<file path="src/rtl/pc_sequencer.sv">
// pc_sequencer: program counter FSM (IDLE/RUN/MWAIT/BWAIT). Defining BRANCH_TIMEOUT_EN adds a branch-wait timeout.
// Latency: pc updates on the edge after a RUN/MWAIT/BWAIT decision. wr_en is combinational from state and decoder inputs.
// Backpressure: ready!=branch_cond stalls in BWAIT. Decoder inputs are ignored outside RUN, and start is ignored outside IDLE.
module pc_sequencer #(
    parameter int PSIZE      = 6,
    parameter int MUL_CYCLES = 2,
    parameter int TO_BITS    = 4
) (
    input  logic             clk,
    input  logic             nReset,
    input  logic             start,
    input  logic             pc_incr,
    input  logic             pc_abs,
    input  logic             pc_rel,
    input  logic             multi,
    input  logic [PSIZE-1:0] branch_addr,
    input  logic             ready,
    input  logic             branch_cond,
    output logic [PSIZE-1:0] pc,
    output logic             wr_en,
    output logic [1:0]       state,
    output logic             timeout
);

    typedef enum logic [1:0] {
        IDLE  = 2'b00,
        RUN   = 2'b01,
        MWAIT = 2'b10,
        BWAIT = 2'b11
    } state_t;

    localparam logic [3:0]       MUL_LOAD = 4'(MUL_CYCLES - 1);
    localparam logic [PSIZE-1:0] PC_ONE   = PSIZE'(1);

    generate
        if (MUL_CYCLES < 2 || MUL_CYCLES > 15) begin : g_bad_mul
            $error("pc_sequencer: MUL_CYCLES must be in 2..15");
        end
        if (TO_BITS < 1) begin : g_bad_to
            $error("pc_sequencer: TO_BITS must be at least 1");
        end
    endgenerate

    state_t           cur;
    logic [3:0]       mul_cnt;
    logic             br_abs;
    logic [PSIZE-1:0] br_addr;
    logic             br_ok;
    logic             is_branch;

    assign state     = cur;
    assign br_ok     = (ready == branch_cond);
    assign is_branch = pc_abs | pc_rel;

`ifdef BRANCH_TIMEOUT_EN
    // The last BWAIT cycle is the one whose count reaches 2^TO_BITS-1 on the next edge.
    localparam logic [TO_BITS-1:0] TO_LAST = TO_BITS'((1 << TO_BITS) - 2);
    logic [TO_BITS-1:0] to_cnt;
`else
    assign timeout = 1'b0;
`endif

    always_comb begin
        wr_en = 1'b0;
        case (cur)
            RUN:     wr_en = !is_branch && !multi && pc_incr;
            MWAIT:   wr_en = (mul_cnt == 4'd1);
            default: wr_en = 1'b0;
        endcase
    end

    always_ff @(posedge clk or negedge nReset) begin
        if (!nReset) begin
            cur     <= IDLE;
            pc      <= '0;
            mul_cnt <= '0;
            br_abs  <= 1'b0;
            br_addr <= '0;
`ifdef BRANCH_TIMEOUT_EN
            to_cnt  <= '0;
            timeout <= 1'b0;
`endif
        end else begin
`ifdef BRANCH_TIMEOUT_EN
            timeout <= 1'b0;
`endif
            case (cur)
                IDLE: begin
                    if (start) begin
                        cur <= RUN;
                    end
                end
                RUN: begin
                    if (is_branch) begin
                        if (br_ok) begin
                            pc <= pc_abs ? branch_addr : pc + branch_addr;
                        end else begin
                            br_abs  <= pc_abs;
                            br_addr <= branch_addr;
`ifdef BRANCH_TIMEOUT_EN
                            to_cnt  <= '0;
`endif
                            cur     <= BWAIT;
                        end
                    end else if (multi) begin
                        mul_cnt <= MUL_LOAD;
                        cur     <= MWAIT;
                    end else if (pc_incr) begin
                        pc <= pc + PC_ONE;
                    end
                end
                MWAIT: begin
                    mul_cnt <= mul_cnt - 4'd1;
                    if (mul_cnt == 4'd1) begin
                        pc  <= pc + PC_ONE;
                        cur <= RUN;
                    end
                end
                BWAIT: begin
                    // A status match wins over the timeout when both land on the same cycle.
                    if (br_ok) begin
                        pc  <= br_abs ? br_addr : pc + br_addr;
                        cur <= RUN;
                    end
`ifdef BRANCH_TIMEOUT_EN
                    else if (to_cnt == TO_LAST) begin
                        pc      <= pc + PC_ONE;
                        timeout <= 1'b1;
                        cur     <= RUN;
                    end else begin
                        to_cnt <= to_cnt + TO_BITS'(1);
                    end
`endif
                end
                default: cur <= IDLE;
            endcase
        end
    end

endmodule
</file>
<file path="config.mk">
export PLATFORM = ihp-sg13g2
export DESIGN_NAME = pc_sequencer
export DESIGN_NICKNAME = d
export VERILOG_FILES = /design/src/rtl/pc_sequencer.sv
export SDC_FILE = /design/constraint.sdc
export NUM_CORES = 1
export LEC_CHECK = 0
export BUFFER_PORTS_ARGS = -buffer_cell sg13g2_buf_1
export CAP_MARGIN = 20
export CORE_MARGIN = 17
export CORE_UTILIZATION = 60
export DETAILED_ROUTE_END_ITERATION = 8
export PLACE_DENSITY = 0.87
export REMOVE_ABC_BUFFERS = 1
export SKIP_CTS_REPAIR_TIMING = 1
export SYNTH_ARGS = -nofsm -noshare
export SYNTH_HDL_FRONTEND = slang
export SYNTH_SLANG_ARGS = --single-unit
</file>
<file path="constraint.sdc">
create_clock -name clk -period 1.4 [get_ports clk]
set_input_delay 0.28 -clock clk [delete_from_list [all_inputs] [get_ports clk]]
set_output_delay 0.28 -clock clk [all_outputs]
set_load 0.02 [all_outputs]
</file>
**Word level (Yosys, flattened, before mapping)**

Index checks and enable logic that the tools add are counted.
W data, S select, Z words.

- Output and inout port bits: 10
- Memory bits (read-only): 0
- Bits in latches: 0
- Memory bits (writable): 0
- Memories: 0
- Logic and storage cells: 57
- Register bits: 19

- Shift operators: 0
- $add $sub $neg: 4
- Reductions and logical operators: 11
- Bitwise gates (word level): 2
- Divide/modulo/power cells: 0
- $lt $le $gt $ge: 0
- $mul: 0
- Equality and inequality tests: 15
- Mux-type cells: 20

Operators by type and width:

| cell | count |
|---|---|
| $mux W6 | 8 |
| $pmux W6 S3 | 1 |
| $ne A3 B3 Y1 const B | 5 |
| $add A6 B6 Y6 | 2 |
| $mux W2 | 6 |
| $ne A2 B2 Y1 const B | 5 |
| $mux W4 | 2 |
| $pmux W2 S4 | 1 |
| $pmux W4 S2 | 1 |
| $add A6 B1 Y6 const B | 1 |
| $reduce_and A3 Y1 | 2 |
| $reduce_and A6 Y1 | 1 |
| $reduce_and A5 Y1 | 1 |
| $eq A2 B2 Y1 const B | 2 |
| $eq A4 B1 Y1 const B | 1 |
| $sub A4 B1 Y4 const B | 1 |
| $reduce_bool A3 Y1 | 1 |
| $eq A2 B1 Y1 const B | 1 |
| $logic_and A1 B1 Y1 | 2 |
| $logic_not A1 Y1 | 2 |
| $logic_not A2 Y1 | 1 |
| $pmux W1 S2 | 1 |
| $reduce_bool A2 Y1 | 1 |
| $eq A1 B1 Y1 | 1 |
| other kinds (2) | 2 |

**Logic depth before layout (Yosys ltp)**

Gate-level depths: netlist of the first run.

- Depth in word-level cells: 5
- Gate-level depth with buffers: 8

**Worst setup path before layout of the first run**

Ideal clock, no wire load.

- Kind: register to register
- Start: register pc[1]
- End: register pc[5]
- Data required time: 1,276 ps
- Cell stages (with the launch flop): 8
- Library setup time: 124 ps
- Arrival: 1,146 ps
- Slack: 130 ps
- Cells stage by stage: dfrbpq_1 buf_16 nand4_1 or2_1 xnor2_1 o21ai_1 nor4_1 or4_1

- Cells in the longest elaborated chain, start to end: 5
- Elaborated cells on any way between the ends: 12
- Those cells by class: add/sub (3); mux (9)

Ends and longest elaborated chain:

| what | RTL line | RTL |
|---|---|---|
| start: declaration | 19 | `output logic [PSIZE-1:0] pc,` |
| start signal: assignment | 96 | `pc <= pc_abs ? branch_addr : pc + branch_addr;` |
| start signal: assignment | 109 | `pc <= pc + PC_ONE;` |
| start signal: assignment | 115 | `pc <= pc + PC_ONE;` |
| $add A6 B1 Y6 / $add A6 B6 Y6 (equally long branches) | 109, 115, 96 |  |
| $mux W6 (on tied branches) | 108, 96 |  |
| $mux W6 (on tied branches) | 105, 95 |  |
| $mux W6 | 94 | `if (is_branch) begin` |
| $pmux W6 S3 (*) | 87 | `case (cur)` |

Every way passes the cells marked *; elsewhere a longest branch is shown, timed or not. The select of a mux whose other input is x is not followed.
A chain may end at the register's enable or synchronous reset.

**Worst setup path after layout of the first run**

- Start: register pc[2]
- End: register pc[5]

The elaborated chain is that of the path after synthesis.

==> results of run 1 <==
synthesized netlist by cell type (3+ instances only):
master    number  area share, %
a21oi_1       15            4.0
nand3b_1       4            1.5
nor4_1        10            3.2
and2_1         5            1.3
or2_1          9            2.4
nor2_1        22            4.7
xnor2_1        8            3.4
or4_1          3            1.3
nand2_1       23            4.9
dfrbpq_1      19             27
and3_1         3            1.1
a221oi_1       6            2.6
mux2_1         5            2.7
xor2_1         3            1.3
nand2b_1       3           0.80
a22oi_1        7            2.2
inv_1         14            2.2
buf_16         3            4.0
nand4_1       11            3.5
or3_1          6            2.2
o21ai_1       31            8.3
nor3_1         7            1.9
nand3_1       17            4.5
buf_2          4            1.1
buf_1          6            1.3
nor2b_1        6            1.6
nor2_2         3           0.96
power by group:
group,total (µW),switching [µW],internal [µW]
logic,1640,986,658
registers,1360,245,1110
clock network,262,129,133
total,3260,1360,1910
cell families (layout without fill, tap and decap cells):
group           count (synthesis)  after routing
other cells                     1              1
buf+inv                        29             78
simple gates                  135            135
mux                             5              5
flops                          19             19
compound gates                 62             62
xor+xnor                       11             11
through the flow:
stage / setup WS [ns] / total power, µW / utilization [%] / setup TNS (ns)
after floorplan: -0.02804 / 2415 / - / -0.05609
after global placement: 0.08648 / 2894 / 66.53 / 0
after detailed placement: 0.06402 / 2939 / 66.53 / 0
after CTS: -0.01493 / 3209 / 67.98 / -0.01493
after global routing: 0.003410 / 3515 / 68.32 / 0
final: 0.08767 / 3264 / 68.32 / 0
state kept, by name (all words and copies together), names as in the netlist:
signal   cells
br_abs       1
br_addr      6
mul_cnt      4
pc           6
state        2
worst register-to-register path: stages, from the launching register on:
cell	delay (ns)
dfrbpq_1	0.23
nor2_1	0.10
nor3_1	0.08
a221oi_1	0.30
or3_1	0.16
nand4_1	0.14
or4_1	0.18
layout by cell type, fill, tap and decap left out:
cell	count
dfrbpq_2	4
and3_1	3
or2_1	9
a22oi_1	7
nor2b_1	5
buf_4	5
or4_1	3
nand2_1	22
a21o_1	2
or3_1	6
xor2_1	3
a21oi_2	1
nor2_1	22
and2_1	5
inv_1	15
dfrbpq_1	15
nand4_1	11
nor2_2	3
nor3_2	2
xnor2_1	8
a221oi_1	6
a21oi_1	15
tielo	1
o21ai_1	31
nand3b_1	4
nor4_1	10
nand2_2	1
buf_2	4
mux2_1	5
nand2b_1	3
buf_1	54
nor2b_2	2
nor3_1	7
nand3_1	17
final cells by class:
cell class | instances | area [µm²] | share of cell area (%)
tie cells | 1 | 7.258 | 0.1975
clock buffers | 5 | 72.58 | 1.975
flip-flops and latches | 19 | 938.0 | 25.53
inverters | 14 | 76.20 | 2.074
repair buffers | 58 | 428.2 | 11.65
multi-input cells | 213 | 2146 | 58.42
clock inverters | 1 | 5.443 | 0.1481
worst paths after layout:
| kind | endpoint | slack (ns) | cells after the start |
|---|---|---|---|
| min reg2reg | mul_cnt[3] | 0.33 | 2 |
| max | pc[5] | 0.09 | 6 |
| max reg2reg | pc[5] | 0.09 | 6 |
| min in group asynchronous | br_addr[0] | 0.33 | 1 |
| max in group asynchronous | br_addr[5] | 0.74 | 2 |
| min | br_addr[0] | 0.32 | 3 |
routing by layer:
layer	global-route usage, %	wire [µm]	up-vias
Metal4	0	507	2
Metal5	0	8	-
Metal3	13.22	3147	93
Metal2	21.58	3482	931
Metal1	-	-	1052
==> impl_results.md, run 1 <==
- CTS Buf Count: 5
- Period Utilization, post-route: 93.74%
- Fin. max-slew vios: 0
- Starting Density: 63.36%
- Total wire length: 7145 µm
- Hold Slack: 0.3186 ns
- Fillers: 288
- Global-route wire length before repair: 11,660 µm
- Num tapcells: 0
- Max-fanout violation count: 0
- Routed via count: 2,078
- Antenna diode count: 0
- Clock buffer depth: 2
- Die Ht: 109.4 µm
- Gr ovfl total: 0
- Mapped cell area: 0.003407 mm²
- Sequential element share of the synthesized area: 27.32%
- CTS tree: built
- Num rows: 19
- Std-Cell Core Area: 0.005378 mm²
- Syn Inst Count: 262
- Dpl cells: 305
- Post-synthesis simple-gate area fraction: 37.22%
- Initial antenna violation count: 0
- Total of max-cap violations: 0
- Worst r2r src: pc[2]
- Power Density: 888.5 mW/mm²
- Dominant synthesized flop cell: dfrbpq_1
- RSZ-0062 raised after global routing: false
- Fraction of layout cells with a size suffix above 1: 7.074%
- Synth Warn #: 1
- Fin area: 0.003674 mm²
- Area delta synth->final: 7.827%
- Worst setup path start: pc[2]
- Worst VDD drop: 10.12 mV
- Least-Margin Pin Slew: 0.3344 ns
- TritonCTS Sinks: 19
- Xor and xnor area share after synthesis: 4.686%
- Synth unique cells: 34
- Crit-path cells: nor2_1 -> nor3_1 -> a221oi_1 -> or3_1 -> nand4_1 -> or4_1
- DR vias/cell: 6.682
- Fmax: 762.0 MHz
- Io pins: 25
- Routed Antenna Nets: 0
- Required time worst endpoint: 1.48 ns
- Largest family of logic cells by synthesized area: simple AND/OR/NAND/NOR gates
- Crit end category: flop
- Endpoints failing setup: 0
- Critical path data arrival time: 1.39 ns
- Pin count of the biggest net entering global routing: 9
- Die ar.: 0.01196 mm²
- Layout Cells excl Fill: 311
- Leakage: 0.1192 µW
- Final min period: 1.312 ns
- Mux contribution to synthesized area: 2.663%
- Worst Path Buf+Inv: 0
- Status: finished, final reports clean
- Nets: 327
- Placer Congestion: 0.5124
- GRT Overall Usage: 8.426%
- Syn avg cell area: 13.01 µm²
- HP Class: input port to flop
- Clock latency on the worst-skew pair: 0.19 ns
- Vias in the first global route: 2,009
- CP top delay family: simple AND/OR/NAND/NOR gates
- Compound-gate portion of the synthesized area: 18.20%
- Chip Width: 109.4 µm
- Worst Hold Launch: branch_addr[0]
- Final Hold Vio Count: 0
- Wire per inst: 22.97 µm
- Clock Skew: 0.007249 ns
- 1st-iter DRT viols: 145
- CP startpoint kind: flop
- Port buffer count: 23
- DRC violations left: 0
- Root buf cell: buf_4
- Reg clk slew, reported paths: 0.04 ns
- First drt pass iteration count: 4
- WS Path Type: flop to flop
- CP max stage delay: 0.30 ns
- CP Max Fanout: 7
- Seq cells post-synth: 19
- Worst path slowest cell: a221oi_1
- DP Wirelength: 5668 µm
- H-tree levels: 2
- Rel. slew slack: 86.67%
- Cell Area, Placed: 0.003578 mm²
Power figures use the tool's default switching activity.
==> run 2, diff against run 1 <==
--- a/config.mk
+++ b/config.mk
@@ -10,7 +10,7 @@
 export CORE_MARGIN = 17
 export CORE_UTILIZATION = 60
 export DETAILED_ROUTE_END_ITERATION = 8
-export PLACE_DENSITY = 0.87
+export PLACE_DENSITY = 0.82
 export REMOVE_ABC_BUFFERS = 1
 export SKIP_CTS_REPAIR_TIMING = 1
 export SYNTH_ARGS = -nofsm -noshare
==> run 2 against run 1 <==
- worst hold slack worse by 0.015 ns
- total power is 0.16% lower
- setup slack worse by 0.032 ns
- die area stayed put
- global-route usage hardly changed
- sequential power hardly changed
- sequential cell count stayed put
- first-iteration DRC count is 13% higher
- clock-buffer cell count stayed put
- wire length is 0.99% lower
- largest power group unchanged
==> impl_results.md, run 2 (synthesis results as in run 1) <==
- CTS tree: built
- Std-Cell Core Area: 0.005378 mm²
- Port buffer count: 23
- CTS Buf Count: 5
- Max-fanout violation count: 0
- Total wire length: 7074 µm
- Final min period: 1.344 ns
- Endpoints failing setup: 0
- TritonCTS Sinks: 19
- First drt pass iteration count: 4
- Worst Hold Launch: branch_addr[0]
- Num rows: 19
- Die ar.: 0.01196 mm²
- Initial antenna violation count: 0
- Crit end category: output pin
- Required time worst endpoint: 1.12 ns
- Critical path data arrival time: 1.06 ns
- Vias in the first global route: 1,971
- Crit-path cells: buf_1 -> buf_1 -> nor2_1 -> nand3_1 -> nand2_1 -> buf_1
- Root buf cell: buf_4
- Worst r2r src: pc[2]
- Rel. slew slack: 89.68%
- Antenna diode count: 0
- Wire per inst: 22.97 µm
- Leakage: 0.1198 µW
- Worst path slowest cell: nor2_1
- Reg2reg setup slack: 0.12 ns
- Power Density: 893.3 mW/mm²
- Io pins: 25
- Routed via count: 1,994
- GRT Overall Usage: 8.383%
- Chip Width: 109.4 µm
- 1st-iter DRT viols: 164
- Placer Congestion: 0.5074
- Fin Setup TNS: 0 ns
- HP Class: input port to flop
- WS Path Type: input port to output pin
- Fmax: 743.8 MHz
- Commonest non-fill, non-tap cells in the layout: buf_1 (53), o21ai_1 (31), nand2_1 (23)
- DR vias/cell: 6.474
- Most common cell after layout, fill and taps aside: buf_1
- Fraction of layout cells with a size suffix above 1: 5.844%
- Clock Skew: 0.008077 ns
- Num tapcells: 0
- Starting Density: 63.36%
- RSZ-0062 raised after global routing: false
- Reg clk slew, reported paths: 0.04 ns
- Reg2reg end: pc[5]
- Nets: 324
- Least-Margin Pin Slew: 0.2587 ns
- Worst VDD drop: 10.82 mV
- Total of max-cap violations: 0
- Clock buffer depth: 2
- Hold depth: 3
- Global-route wire length before repair: 11,580 µm
- R2R cell count: 6
- Area delta synth->final: 7.082%
- CP dominant cell by count: buf_1
- Clock latency on the worst-skew pair: 0.19 ns
- Status: finished, final reports clean
- CP startpoint kind: input port
- Period Utilization, post-route: 96.04%
- DRC violations left: 0
- Final Hold Vio Count: 0
- CP Max Fanout: 6
- Fin. max-slew vios: 0
- Fillers: 301
- Routed Antenna Nets: 0
- Pin count of the biggest net entering global routing: 9
- DP Wirelength: 5641 µm
- Final core utilization: 67.85%
- H-tree levels: 2
- Die Ht: 109.4 µm
- Hold Slack: 0.3035 ns
- Gr ovfl total: 0
- Top Registers: br_addr x6, pc x6, mul_cnt x4
- CP max stage delay: 0.17 ns
- Hold Path End: br_addr[0]
## run 2: changes by cell type in the layout (fill, tap and decap cells not counted), sizes merged
cell  change
buf       -3
## run 2: worst max-delay path: cells and delay by family
family	cells	cell delay, ns
buffers and inverters	3	0.39
and+or+nand+nor	3	0.39
## run 2: layer usage
| layer | vias up | track usage (%) | wire length [µm] |
|---|---|---|---|
| Metal5 | - | 0 | 0 |
| Metal1 | 1045 | - | - |
| Metal2 | 883 | 22.07 | 3646 |
| Metal4 | 0 | 0 | 340 |
| Metal3 | 66 | 12.72 | 3087 |
## run 2: through the flow
step,cell area [µm²],total power (µW),worst slack (ns),instances
after floorplan,3153,2415,-0.02804,247
after global placement,3547,2898,0.08405,301
after detailed placement,3547,2939,0.05996,301
after CTS,3625,3217,0.02717,307
after global routing,3649,3515,0.004085,308
final,3649,3259,0.05551,308
## run 2: power breakdown
part           total (µW)  internal [µW]  switching [µW]
sequential           1340           1110             234
clock                 272            134             138
combinational        1650            658             988
## run 2: worst max-delay path by stage
stage | slack, ns | cells after the start | endpoint | start
after floorplan | -0.03 | 4 | br_addr[4] | state[1]
after global placement | 0.08 | 7 | pc[5] | branch_addr[2]
after detailed placement | 0.06 | 6 | wr_en | pc_rel
after CTS | 0.03 | 5 | wr_en | state[1]
after global routing | 0.004 | 6 | wr_en | pc_rel
final | 0.06 | 6 | wr_en | pc_rel
## run 2: final cells by class
type                    count  area (µm²)  area share [%]
flip-flops and latches     19       934.4           25.61
repair buffers             55       402.8           11.04
inverters                  14       76.20           2.089
tie cells                   1       7.258          0.1989
clock buffers               5       72.58           1.989
clock inverters             1       5.443          0.1492
multi-input cells         213        2150           58.93
